[src/rtl/spi_pkg.sv]
// -----------------------------------------------------------------------------
// spi_pkg
// Shared types for the SPI slave: controller state encoding and the helper
// that sizes the bit counter from the frame length.
// -----------------------------------------------------------------------------
package spi_pkg;

  typedef enum logic [1:0] {
    ST_IDLE  = 2'd0,  // CS high, waiting for a frame
    ST_SHIFT = 2'd1,  // CS low, shifting bits
    ST_ABORT = 2'd2   // CS rose mid-frame, partial word dropped
  } spi_state_e;

  // Bits needed to count 0..frame_len-1 (never less than one bit).
  function automatic int cnt_width(input int frame_len);
    return (frame_len > 2) ? $clog2(frame_len) : 1;
  endfunction

endpackage

[src/rtl/spi_rx_fifo.sv]
// -----------------------------------------------------------------------------
// spi_rx_fifo
// Receive word FIFO, RX_DEPTH entries (power of two), clocked by SCLK.
// A push on a full FIFO is accepted only when a pop happens on the same edge.
// Ports:
//   i_clk, i_rst_n     clock, async active-low reset
//   i_push, i_din      write request and data
//   i_pop              read request (ignored when empty)
//   o_dout             head of FIFO
//   o_empty, o_full    occupancy flags
// -----------------------------------------------------------------------------
module spi_rx_fifo #(
  parameter int WIDTH    = 8,
  parameter int RX_DEPTH = 4
) (
  input  logic             i_clk,
  input  logic             i_rst_n,
  input  logic             i_push,
  input  logic [WIDTH-1:0] i_din,
  input  logic             i_pop,
  output logic [WIDTH-1:0] o_dout,
  output logic             o_empty,
  output logic             o_full
);

  localparam int PTR_W = $clog2(RX_DEPTH);
  localparam int CNT_W = PTR_W + 1;

  logic [WIDTH-1:0] r_mem [RX_DEPTH];
  logic [PTR_W-1:0] r_wr, r_rd;
  logic [CNT_W-1:0] r_count;
  logic             w_do_push, w_do_pop;

  assign o_empty   = (r_count == '0);
  assign o_full    = (r_count == CNT_W'(RX_DEPTH));
  assign w_do_pop  = i_pop && !o_empty;
  assign w_do_push = i_push && (!o_full || w_do_pop);
  assign o_dout    = r_mem[r_rd];

  // Pointers are exactly PTR_W wide, so they wrap modulo RX_DEPTH.
  always_ff @(posedge i_clk or negedge i_rst_n) begin
    if (!i_rst_n) begin
      r_wr    <= '0;
      r_rd    <= '0;
      r_count <= '0;
    end else begin
      if (w_do_push) r_wr <= r_wr + 1'b1;
      if (w_do_pop)  r_rd <= r_rd + 1'b1;
      r_count <= r_count + CNT_W'(w_do_push) - CNT_W'(w_do_pop);
    end
  end

  always_ff @(posedge i_clk) begin
    if (w_do_push) r_mem[r_wr] <= i_din;
  end

endmodule

[src/rtl/spi_slave_param.sv]
// -----------------------------------------------------------------------------
// spi_slave_param
// SPI mode-0 style slave clocked entirely by SCLK. MOSI is sampled on rising
// edges, MISO changes on falling edges. Received words go to a small FIFO;
// transmit words are taken from a valid/ready style input at each frame start.
// Optional feature macro: SPI_SLAVE_PARITY_EN adds an even-parity bit after
// the data bits in both directions and the sticky o_parity_err output.
// Ports:
//   i_sclk, i_rst_n            SPI clock, async active-low reset
//   i_cs_n, i_mosi, o_miso     SPI bus (chip select active low)
//   i_tx_data/i_tx_valid       next word to send; o_tx_ready pulses on use
//   o_rx_data/o_rx_valid       FIFO head; i_rx_ready pops it
//   o_frame_done               pulse after each completed frame
//   o_overflow, o_underrun     sticky errors, cleared by i_clear_err
//   o_parity_err               sticky parity error (parity build only)
// -----------------------------------------------------------------------------
module spi_slave_param
  import spi_pkg::*;
#(
  parameter int               WIDTH     = 8,
  parameter int               LSB_FIRST = 1,
  parameter int               RX_DEPTH  = 4,
  parameter logic [WIDTH-1:0] FILL      = '0
) (
  input  logic             i_sclk,
  input  logic             i_rst_n,
  input  logic             i_cs_n,
  input  logic             i_mosi,
  output logic             o_miso,
  input  logic [WIDTH-1:0] i_tx_data,
  input  logic             i_tx_valid,
  output logic             o_tx_ready,
  output logic [WIDTH-1:0] o_rx_data,
  output logic             o_rx_valid,
  input  logic             i_rx_ready,
  output logic             o_frame_done,
  output logic             o_overflow,
  output logic             o_underrun,
`ifdef SPI_SLAVE_PARITY_EN
  output logic             o_parity_err,
`endif
  input  logic             i_clear_err
);

`ifdef SPI_SLAVE_PARITY_EN
  localparam int FRAME_LEN = WIDTH + 1;
`else
  localparam int FRAME_LEN = WIDTH;
`endif
  localparam int              CNT_W = cnt_width(FRAME_LEN);
  localparam logic [CNT_W-1:0] LAST = CNT_W'(FRAME_LEN - 1);

  spi_state_e           r_state;
  logic [CNT_W-1:0]     r_bit_cnt;
  logic [WIDTH-1:0]     r_rx_sr;
  logic [FRAME_LEN-1:0] r_tx_ord;
  logic                 r_miso;
  logic                 r_tx_ready, r_frame_done, r_overflow, r_underrun;
`ifdef SPI_SLAVE_PARITY_EN
  logic                 r_parity_err;
`endif

  logic [WIDTH-1:0]     w_tx_word, w_rx_next, w_rx_word;
  logic [FRAME_LEN-1:0] w_tx_ord;
  logic                 w_start, w_last, w_abort, w_full, w_empty, w_ovf;

  // Transmit word laid out in wire order: w_tx_ord[k] is the k-th bit sent.
  assign w_tx_word = i_tx_valid ? i_tx_data : FILL;
  for (genvar g = 0; g < WIDTH; g++) begin : g_ord
    assign w_tx_ord[g] = (LSB_FIRST != 0) ? w_tx_word[g] : w_tx_word[WIDTH-1-g];
  end
`ifdef SPI_SLAVE_PARITY_EN
  assign w_tx_ord[WIDTH] = ^w_tx_word;
`endif

  assign w_rx_next = (LSB_FIRST != 0) ? {i_mosi, r_rx_sr[WIDTH-1:1]}
                                      : {r_rx_sr[WIDTH-2:0], i_mosi};
`ifdef SPI_SLAVE_PARITY_EN
  // Last edge carries parity; the data word is already complete.
  assign w_rx_word = r_rx_sr;
`else
  assign w_rx_word = w_rx_next;
`endif

  assign w_start = !i_cs_n && (r_bit_cnt == '0);
  assign w_last  = !i_cs_n && (r_bit_cnt == LAST);
  assign w_abort = i_cs_n && (r_state == ST_SHIFT) && (r_bit_cnt != '0);
  // When full, the FIFO is non-empty, so rx_ready alone means a pop frees a slot.
  assign w_ovf   = w_last && w_full && !i_rx_ready;

  always_ff @(posedge i_sclk or negedge i_rst_n) begin
    if (!i_rst_n) begin
      r_state      <= ST_IDLE;
      r_bit_cnt    <= '0;
      r_rx_sr      <= '0;
      r_tx_ord     <= '0;
      r_tx_ready   <= 1'b0;
      r_frame_done <= 1'b0;
      r_overflow   <= 1'b0;
      r_underrun   <= 1'b0;
`ifdef SPI_SLAVE_PARITY_EN
      r_parity_err <= 1'b0;
`endif
    end else begin
      r_tx_ready   <= 1'b0;
      r_frame_done <= 1'b0;
      // Clear first so that an error raised on this same edge overrides it.
      if (i_clear_err) begin
        r_overflow   <= 1'b0;
        r_underrun   <= 1'b0;
`ifdef SPI_SLAVE_PARITY_EN
        r_parity_err <= 1'b0;
`endif
      end
      if (i_cs_n) begin
        r_state   <= w_abort ? ST_ABORT : ST_IDLE;
        r_bit_cnt <= '0;
        if (w_abort) r_rx_sr <= '0;
      end else begin
        r_state <= ST_SHIFT;
`ifdef SPI_SLAVE_PARITY_EN
        if (r_bit_cnt != LAST) r_rx_sr <= w_rx_next;
`else
        r_rx_sr <= w_rx_next;
`endif
        if (w_start) begin
          r_tx_ord <= w_tx_ord;
          if (i_tx_valid) r_tx_ready <= 1'b1;
          else            r_underrun <= 1'b1;
        end
        if (w_last) begin
          r_bit_cnt    <= '0;
          r_frame_done <= 1'b1;
          if (w_ovf) r_overflow <= 1'b1;
`ifdef SPI_SLAVE_PARITY_EN
          if ((^r_rx_sr) != i_mosi) r_parity_err <= 1'b1;
`endif
        end else begin
          r_bit_cnt <= r_bit_cnt + 1'b1;
        end
      end
    end
  end

  // Falling edge: present the bit for the position the counter now points at.
  always_ff @(negedge i_sclk or negedge i_rst_n) begin
    if (!i_rst_n) r_miso <= 1'b0;
    else          r_miso <= r_tx_ord[r_bit_cnt];
  end

  // Bit 0 comes straight from the input word so it is valid before the first
  // rising edge of the frame.
  assign o_miso = (i_rst_n && !i_cs_n) ? ((r_bit_cnt == '0) ? w_tx_ord[0] : r_miso)
                                       : 1'b0;

  spi_rx_fifo #(.WIDTH(WIDTH), .RX_DEPTH(RX_DEPTH)) u_rx_fifo (
    .i_clk   (i_sclk),
    .i_rst_n (i_rst_n),
    .i_push  (w_last),
    .i_din   (w_rx_word),
    .i_pop   (i_rx_ready),
    .o_dout  (o_rx_data),
    .o_empty (w_empty),
    .o_full  (w_full)
  );

  assign o_rx_valid   = !w_empty;
  assign o_tx_ready   = r_tx_ready;
  assign o_frame_done = r_frame_done;
  assign o_overflow   = r_overflow;
  assign o_underrun   = r_underrun;
`ifdef SPI_SLAVE_PARITY_EN
  assign o_parity_err = r_parity_err;
`endif

endmodule

[config.mk]
export PLATFORM = ihp-sg13g2
export DESIGN_NAME = spi_slave_param
export DESIGN_NICKNAME = d
export VERILOG_FILES = /design/src/rtl/spi_pkg.sv /design/src/rtl/spi_rx_fifo.sv /design/src/rtl/spi_slave_param.sv
export SDC_FILE = /design/constraint.sdc
export NUM_CORES = 1
export LEC_CHECK = 0
export BUFFER_PORTS_ARGS = -buffer_cell sg13g2_buf_4
export CAP_MARGIN = 10
export CELL_PAD_IN_SITES_DETAIL_PLACEMENT = 1
export CELL_PAD_IN_SITES_GLOBAL_PLACEMENT = 1
export CORE_ASPECT_RATIO = 1.75
export CORE_UTILIZATION = 49
export CTS_CLUSTER_DIAMETER = 50
export DETAILED_ROUTE_END_ITERATION = 7
export GPL_ROUTABILITY_DRIVEN = 0
export HOLD_SLACK_MARGIN = 0.1
export PLACE_DENSITY = 0.91
export SYNTH_ARGS = -nofsm -noshare
export SYNTH_HDL_FRONTEND = slang
export SYNTH_SLANG_ARGS = --single-unit
[constraint.sdc]
create_clock -name i_sclk -period 1.4 [get_ports i_sclk]
set_input_delay 0.28 -clock i_sclk [delete_from_list [all_inputs] [get_ports i_sclk]]
set_output_delay 0.28 -clock i_sclk [all_outputs]
set_load 0.01 [all_outputs]
==> results.py, run 1 <==
metrics = {
    "status": {
        "outcome": "complete, but fails checks",
        "violations": "max-fanout violations, negative setup slack",
    },
    "yosys": {
        "ys_warn_count": 1,
        "synth_top_area_share_pct": 59.5,
        "synth-seq-cells": 64,
        "synthMuxAreaShare_pct": 18.6,
        "synth_compound_area_share_pct": 4.89,
        "synth.most_common_cell": "dfrbpq_1",
        "ys_top_cells_by_area": "dfrbpq_1 60%, mux2_1 11%, mux4_1 7.2%, nand2_1 3.0%, xnor2_1 1.9%",
        "synth_xor_xnor_area_share_pct": 1.93,
        "synth_area_mm2": 0.00527,
        "synth_common_cells": "64 x dfrbpq_1, 33 x mux2_1, 22 x nand2_1, 11 x o21ai_1, 10 x mux4_1",
        "yosysSeqAreaShare_pct": 59.5,
        "avgSynthCellArea_um2": 23.5,
        "synthCells": 224,
        "synth.largest_area_cell": "dfrbpq_1",
        "synthSimpleGateAreaFrac_pct": 10.8,
        "ys_types": 34,
        "synth_ff_type": "dfrbpq_1",
        "synth_comb_area_leader": "multiplexers",
    },
    "timing": {
        "drv_fanout": 1,
        "setup_ws_ps": -317,
        "hold_viol": 0,
        "setup_viol": 2,
        "relSlewSlack_pct": 84.0,
        "maxSlewViolCount": 0,
        "rsz0062_at_grt": "true",
        "tightest_slew_ps": 401,
        "fin_skew_ps": 7.53,
    },
    "setup_path": {
        "crit_path_end_kind": "primary output",
        "r2r-end": "r_miso",
        "path_cells": "nand2b_1 > a21oi_2 > buf_4",
        "regToRegSetupSlack_ps": 0,
        "crit_arrival_ps": 1440,
        "crit_type": "reg2out",
        "start_kind": "register",
        "slowest_delay_ps": 170,
        "cp_data_required_time_ps": 1120,
        "critPathSlowestCell": "dfrbpq_1",
        "reg2reg_from": "r_bit_cnt[2]",
        "crit_path_max_fanout": 1,
        "reg2reg_depth": 2,
    },
    "min_path": {
        "min_path_cells": 3,
        "min_from": "i_tx_data[3]",
        "min_delay_worst_endpoint": "r_tx_ord[3]",
        "min_path_type": "in2reg",
    },
    "floorplanning": {
        "rows": 35,
        "core-area_mm2": 0.0103,
        "dieArea_mm2": 0.0195,
        "die_h_um": 172,
        "chipWidth_um": 113,
        "io_pins": 29,
        "tap-cell-count": 0,
        "initial_core_util_pct": 51.2,
    },
    "place": {
        "io_buffers": 28,
        "dp_hpwl_mm": 6.25,
        "place_ws_ps": 3.35,
        "place_area_mm2": 0.00589,
    },
    "detailed_routing": {
        "via_count": 1858,
        "first_pass_iters": 4,
        "drc": 0,
        "drt_iter0_drc": 90,
        "vias_per_cell": 5.72,
        "ant_nets": 0,
        "wl_per_cell_um": 27.4,
        "routed_wl_mm": 8.92,
    },
    "cells_and_area": {
        "n_antenna_cell": 0,
        "drive_above_1_share_pct": 18.5,
        "area_growth_pct": 22.7,
        "nNetsFinal": 327,
        "final_cell_area_mm2": 0.00646,
    },
    "grt": {
        "antenna_found_initial": 0,
        "grt_pass1_wl_mm": 13.8,
        "globalRouteTotalUtil_pct": 6.87,
        "grt_pass1_vias": 1946,
        "overflow": 0,
        "grt_max_degree": 17,
    },
    "clock_network": {
        "cts.htree.levels": 4,
        "numCtsBuffers": 17,
        "max-clock-path-buffers": 2,
        "postCtsSetupBuffers": 0,
        "clock_sinks": 64,
        "path_clk_slew_ps": 30,
        "clkLatencyLatePin_ps": 330,
        "clock-root-buffer": "buf_4",
        "cts_tree": "done",
    },
    "power_and_ir_drop": {
        "ir_drop_mv": 4.14,
        "power_leakage_nw": 252,
        "power_density_mw_per_mm2": 715,
    },
    "flow_run": {
        "maxCapViolCount": 0,
    },
}
[stage by stage]
| step | util (%) | instances | setup TNS, ps | hold WS, ps | total power [mW] |
|---|---|---|---|---|---|
| CTS | 62.3 | 323 | -342 | 104 | 4.64 |
| floorplan | - | 255 | 0 | 262 | 2.99 |
| detailed placement | 57.2 | 290 | 0 | 279 | 3.10 |
| global placement | 57.2 | 290 | 0 | 269 | 3.09 |
| finish | 62.8 | 325 | -319 | 117 | 4.62 |
| global route | 62.8 | 325 | -399 | 104 | 4.77 |
[worst max-delay path: cells and delay by family, from the launching register on]
kind | cells | cell delay (ps)
buf+inv | 1 | 100
flops | 1 | 170
simple gates | 1 | 70
compound gates | 1 | 70
[cell usage in the layout (no fill, tap or decap), drive strengths merged, types with 8 or more instances in the layout]
cell	synthesis	routed
buf	12	79
inv	8	8
dfrbpq	64	64
o21ai	11	11
tiehi	1	32
nor2b	8	8
nand2	23	23
a21o	8	8
mux2	33	33
mux4	10	10
[cell type report]
| class | count | area, um2 |
|---|---|---|
| repair buffers | 50 | 630 |
| tie cells | 32 | 232 |
| clock buffers | 32 | 501 |
| flip-flops and latches | 64 | 3140 |
| multi-input cells | 139 | 1910 |
| clock inverters | 1 | 5.44 |
| fillers | 598 | 3820 |
| inverters | 7 | 43.5 |
[routing by layer]
| metal | wire length (um) | track usage [%] |
|---|---|---|
| Metal2 | 5910 | 21.3 |
| Metal3 | 2850 | 7.78 |
| Metal4 | 153 | 0 |
| Metal5 | 0 | 0 |
[cell families (layout without fill, tap and decap cells)]
kind of cell / count (synthesis) / count (layout)
AOI/OAI and AO/OA: 25 / 25
xor gates and xnor gates: 7 / 7
buffers and inverters: 20 / 90
DFF: 64 / 64
muxes: 43 / 43
other: 1 / 32
and+or+nand+nor: 64 / 64
[report_power, final]
part           switching, mW  internal [mW]  total (mW)
Sequential            0.0641           2.62        2.69
Combinational          0.145          0.257       0.403
Clock                  0.548          0.983        1.53
[worst max-delay path by stage]
stage	start	endpoint	slack, ps
2_1_floorplan	r_bit_cnt[2]	r_miso	5
3_3_place_gp	r_miso	o_miso	9
3_5_place_dp	r_miso	o_miso	3
4_1_cts	r_miso	o_miso	-340
5_1_grt	r_miso	o_miso	-380
6_report	r_miso	o_miso	-320
[flip-flops by register name, indices dropped and copies added, names as in the netlist]
name,count
o_tx_ready,1
u_rx_fifo.r_rd,2
u_rx_fifo.r_mem,32
u_rx_fifo.r_wr,2
r_bit_cnt,3
r_miso,1
r_state,2
o_underrun,1
o_overflow,1
u_rx_fifo.r_count,3
r_rx_sr,7
o_frame_done,1
r_tx_ord,8
[repair_timing]
action	4_1_cts	5_1_grt
endpoints found under the setup margin	10	20
hold endpoints to repair	1	2
resized for setup	2	3
hold buffers	1	2
pin swaps	1	1
Power figures use the tool's default switching activity.
==> inputs of run 2 (changes only) <==
- ABC_AREA: not set -> 1
- CORE_UTILIZATION: 49 -> 47
- PLACE_DENSITY: 0.91 -> 0.87
==> run 2 against run 1 <==
  * The run still ends with max-fanout violations, negative setup slack unresolved
  * Worst hold slack improved by 4.2 ps
  * Clock skew increased by 5.5 ps
  * Critical path depth unchanged
  * Clock power decreased by 10%
  * First-iteration DRC count increased by 34%
  * Critical path type unchanged
==> results.py, run 2 <==
metrics = {
    "detailed_routing": {
        "wl_per_cell_um": 24.3,
        "drc": 0,
        "vias_per_cell": 5.72,
        "routed_wl_mm": 9.97,
        "first_pass_iters": 4,
        "via_count": 2345,
        "drt_iter0_drc": 121,
        "ant_nets": 0,
    },
    "yosys": {
        "yosysSeqAreaShare_pct": 60.3,
        "ys_types": 24,
        "synth.largest_area_cell": "dfrbpq_1",
        "synth_area_mm2": 0.00520,
        "ys_warn_count": 1,
        "synth_common_cells": "72 x nand2_1, 64 x dfrbpq_1, 55 x o21ai_1, 32 x inv_1, 22 x a21oi_1",
        "avgSynthCellArea_um2": 17.0,
        "synth_top_area_share_pct": 60.3,
        "synth.most_common_cell": "nand2_1",
        "ys_top_cells_by_area": "dfrbpq_1 60%, nand2_1 10%, o21ai_1 9.6%, a21oi_1 3.8%, inv_1 3.4%",
        "synth_ff_type": "dfrbpq_1",
        "synth-seq-cells": 64,
        "synthCells": 306,
    },
    "timing": {
        "maxSlewViolCount": 0,
        "hold_viol": 0,
        "relSlewSlack_pct": 90.3,
        "setup_viol": 2,
        "drv_fanout": 1,
        "tightest_slew_ps": 243,
        "rsz0062_at_grt": "true",
        "setup_ws_ps": -312,
        "fin_skew_ps": 13.1,
    },
    "clock_network": {
        "numCtsBuffers": 17,
        "clock-root-buffer": "buf_4",
        "path_clk_slew_ps": 30,
        "cts_tree": "done",
        "cts.htree.levels": 4,
        "clock_sinks": 64,
        "clkLatencyLatePin_ps": 330,
        "max-clock-path-buffers": 2,
    },
    "floorplanning": {
        "rows": 36,
        "die_h_um": 174,
        "initial_core_util_pct": 48.2,
        "dieArea_mm2": 0.0199,
        "core-area_mm2": 0.0108,
        "tap-cell-count": 0,
        "io_pins": 29,
        "chipWidth_um": 115,
    },
    "grt": {
        "grt_max_degree": 17,
        "globalRouteTotalUtil_pct": 7.44,
        "grt_use_metal2_pct": 21.4,
        "grt_pass1_vias": 2448,
        "overflow": 0,
        "antenna_found_initial": 0,
        "top_usage_layer": "Metal2",
        "grt_pass1_wl_mm": 16.0,
        "metal3_usage_pct": 9.42,
        "grt_use_metal4_pct": 0,
    },
    "min_path": {
        "min_from": "i_tx_valid",
        "min_path_type": "in2reg",
    },
    "power_and_ir_drop": {
        "ir_drop_mv": 6.29,
        "power_leakage_nw": 265,
        "power_density_mw_per_mm2": 785,
    },
    "place": {
        "place_area_mm2": 0.00592,
        "io_buffers": 28,
        "dp_hpwl_mm": 7.44,
        "place_ws_ps": -31.2,
    },
    "flow_run": {
        "maxCapViolCount": 0,
    },
    "status": {
        "outcome": "complete, but fails checks",
        "violations": "max-fanout violations, negative setup slack",
    },
    "setup_path": {
        "crit_arrival_ps": 1430,
        "crit_path_max_fanout": 1,
        "start_kind": "register",
        "cp_data_required_time_ps": 1120,
        "reg2reg_from": "r_bit_cnt[0]",
        "crit_path_end_kind": "primary output",
        "crit_type": "reg2out",
        "cp-startpoint": "r_miso",
    },
    "cells_and_area": {
        "final_cell_area_mm2": 0.00651,
        "largest_register": "u_rx_fifo.r_mem",
        "reg_top3": "u_rx_fifo.r_mem (32), r_tx_ord (8), r_rx_sr (7)",
        "area_growth_pct": 25.2,
        "layout_commonest_cell": "nand2_1",
        "largest_reg_flops": 32,
        "nNetsFinal": 426,
        "layout_common_cells": "72 x nand2_1, 61 x dfrbpq_1, 55 x o21ai_1",
        "n_antenna_cell": 0,
        "drive_above_1_share_pct": 17.6,
    },
}
-- run 2: layout make-up --
type                            instances  area [um2]
Fill cell                             703        4270
Sequential cell                        64        3140
Multi-Input combinational cell        197        1750
Timing Repair Buffer                   66         798
Clock buffer                           18         399
Tie cell                               32         232
Inverter                               32         185
Clock inverter                          1        5.44
-- run 2: final timing paths --
check                         endpoint  slack (ps)  cells past startpoint
max                             o_miso        -310                      3
min                         o_underrun         120                      2
max reg2reg                     r_miso         -40                      5
min reg2reg                 r_state[1]         280                      1
max in group asynchronous       r_miso         510                      1
min in group asynchronous  r_tx_ord[3]         160                      1
-- run 2: metal layers --
layer | wire length (um) | part of all wire (%)
Metal5 | 0 | 0
Metal4 | 261 | 2.6
Metal3 | 3360 | 34
Metal2 | 6340 | 64
-- run 2: metrics by stage --
step / util (%) / setup TNS, ps / hold WS, ps / power, mW / instances
after global placement: 54.9 / -25.7 / 266 / 3.63 / 384
after global routing: 60.4 / -451 / 103 / 5.33 / 410
after floorplan: - / 0 / 260 / 3.28 / 337
final: 60.4 / -351 / 122 / 5.11 / 410
after detailed placement: 54.9 / -41.8 / 279 / 3.67 / 384
after CTS: 59.4 / -371 / 102 / 5.06 / 405
-- run 2: repair_timing --
action,4_1_cts,5_1_grt
gates resized for setup,8,9
hold buffers,3,3
setup buffers,0,2
cloned,0,0
pin swaps,1,2
hold endpoints to repair,4,3
endpoints found under the setup margin,8,24
-- run 2: kinds of logic after synthesis --
group	after synthesis	share of synthesized area (%)
compound gates	86	15.4
xor+xnor	8	2.23
buf+inv	44	6.21
flops	64	60.3
other cells	1	0.140
simple gates	103	15.7
-- run 2: power by group --
part / switching, mW / internal, mW / total, mW
logic: 0.510 / 0.414 / 0.924
clock network: 0.499 / 0.870 / 1.37
registers: 0.0923 / 2.72 / 2.81
total: 1.10 / 4.01 / 5.11
-- run 2: worst max-delay path: stages, from the launching register on --
cell and delay [ps]:
dfrbpq_1 180, a21oi_2 30, nor3_2 90, buf_4 110
==> inputs of run 3 (changes only) <==
- BUFFER_PORTS_ARGS: -buffer_cell sg13g2_buf_4 -> not set
- CORE_UTILIZATION: 47 -> 49
- CTS_CLUSTER_DIAMETER: 50 -> 100
- DONT_BUFFER_PORTS: not set -> 1
- PLACE_DENSITY: 0.87 -> 0.86
==> run 3 against run 2 <==
  * Non-clock buffer count shrank 19
  * First-iteration DRC count grew 1.7%
  * The flow still finishes with violations (max-fanout violations, negative setup slack)
  * Via count grew 0.30%
  * Routed wire length grew 1.8%
  * Largest cell class unchanged
  * Largest power group unchanged
==> results.py, run 3 (synthesized netlist as in run 2, its figures left out) <==
metrics = {
    "timing": {
        "relSlewSlack_pct": 90.6,
        "setup_ws_ps": -318,
        "setup_viol": 1,
        "tightest_slew_ps": 237,
        "rsz0062_at_grt": "true",
        "fin_skew_ps": 8.34,
        "drv_fanout": 1,
        "hold_ws_ps": 123,
        "hold_viol": 0,
        "maxSlewViolCount": 0,
    },
    "setup_path": {
        "crit_path_max_fanout": 1,
        "critPathSlowestCell": "dfrbpq_1",
        "start_kind": "register",
        "path_cells": "a21oi_2 > nor3_2 > buf_2",
        "slowest_delay_ps": 190,
        "crit_arrival_ps": 1440,
        "crit_path_end_kind": "primary output",
        "crit_type": "reg2out",
        "cp_data_required_time_ps": 1120,
    },
    "grt": {
        "grt_max_degree": 32,
        "grt_pass1_wl_mm": 15.8,
        "globalRouteTotalUtil_pct": 7.70,
        "grt_pass1_vias": 2385,
        "overflow": 0,
        "antenna_found_initial": 0,
    },
    "clock_network": {
        "numCtsBuffers": 17,
        "max-clock-path-buffers": 2,
        "path_clk_slew_ps": 40,
        "clkLatencyLatePin_ps": 330,
        "clock_sinks": 64,
        "clock-root-buffer": "buf_4",
        "cts_tree": "done",
        "cts.htree.levels": 4,
    },
    "detailed_routing": {
        "highest_layer": "Metal4",
        "ant_nets": 0,
        "drt_iter0_drc": 123,
        "wl_per_cell_um": 25.9,
        "wl_metal4_um": 390,
        "first_pass_iters": 4,
        "metal3WireLength_mm": 3.44,
        "drc": 0,
        "routed_wl_mm": 10.1,
        "wl_metal2_mm": 6.31,
        "via_count": 2352,
        "vias_per_cell": 6.02,
    },
    "cells_and_area": {
        "largest_reg_flops": 32,
        "n_antenna_cell": 0,
        "reg_top3": "u_rx_fifo.r_mem (32), r_tx_ord (8), r_rx_sr (7)",
        "largest_register": "u_rx_fifo.r_mem",
        "final_cell_area_mm2": 0.00621,
        "finalNonFillerCells": 391,
        "drive_above_1_share_pct": 11.5,
        "layout_commonest_cell": "nand2_1",
        "layout_common_cells": "72 x nand2_1, 61 x dfrbpq_1, 55 x o21ai_1",
        "area_growth_pct": 19.5,
        "nNetsFinal": 407,
        "nFillCells": 672,
    },
    "status": {
        "outcome": "complete, but fails checks",
        "violations": "max-fanout violations, negative setup slack",
    },
    "place": {
        "place_area_mm2": 0.00547,
        "dp_hpwl_mm": 6.98,
        "place_ws_ps": -29.9,
        "io_buffers": 0,
        "place_inst": 349,
    },
    "floorplanning": {
        "io_pins": 29,
        "chipWidth_um": 113,
        "rows": 35,
        "tap-cell-count": 0,
        "die_h_um": 171,
        "core-area_mm2": 0.0102,
        "dieArea_mm2": 0.0193,
        "initial_core_util_pct": 50.8,
    },
    "power_and_ir_drop": {
        "ir_drop_mv": 8.52,
        "power_density_mw_per_mm2": 791,
        "total_power_mw": 4.92,
        "power_leakage_nw": 244,
    },
    "flow_run": {
        "maxCapViolCount": 0,
    },
    "min_path": {
        "min_path_type": "in2reg",
    },
}
## run 3: through the flow
| stage | setup TNS [ps] | util (%) |
|---|---|---|
| after floorplan | 0 | - |
| after global placement | 0 | 53.5 |
| after detailed placement | -29.9 | 53.5 |
| after CTS | -334 | 59.7 |
| after global routing | -443 | 60.8 |
| final | -318 | 60.8 |
## run 3: worst paths after layout
kind | from | endpoint | slack (ps) | cells past startpoint
hold / removal | i_mosi | u_rx_fifo.r_mem[1][7] | 120 | 2
min in group asynchronous | i_rst_n | r_tx_ord[7] | 560 | 2
max in group asynchronous | i_rst_n | r_rx_sr[1] | 280 | 4
setup reg to reg | r_bit_cnt[0] | r_miso | 20 | 5
hold reg to reg | r_bit_cnt[0] | r_bit_cnt[0] | 280 | 1
setup / recovery | r_miso | o_miso | -320 | 3
## run 3: layout make-up
| type | instances | area [um2] | area share, % |
|---|---|---|---|
| Inverter | 32 | 178 | 2.86 |
| Clock inverter | 1 | 5.44 | 0.0876 |
| Clock buffer | 18 | 399 | 6.42 |
| Sequential cell | 64 | 3140 | 50.5 |
| Multi-Input combinational cell | 197 | 1750 | 28.2 |
| Timing Repair Buffer | 47 | 506 | 8.15 |
| Tie cell | 32 | 232 | 3.74 |
## run 3: worst max-delay path, delay by kind of cell, from the launching register on
family          cells  cell delay (ps)
simple gates        1               90
flops               1              190
buf+inv             1              100
compound gates      1               30
## run 3: routing by layer
layer   vias up  global-route usage, %
Metal1     1195                      -
Metal2     1101                   22.7
Metal3       56                   9.62
Metal4        0                 0.0739
Metal5        -                      0
## run 3: what timing repair did
action                                  CTS  global route
setup buffers                             0             6
pin swaps                                 1             8
endpoints found under the setup margin   10            34
gates resized for setup                   7             9
hold buffers                             13             0
hold endpoints to repair                 46             0
## run 3: power breakdown
group / internal, mW / switching, mW / total [mW]
Combinational: 0.253 / 0.467 / 0.720
Sequential: 2.72 / 0.0965 / 2.82
Clock: 0.869 / 0.509 / 1.38
Total: 3.84 / 1.07 / 4.92
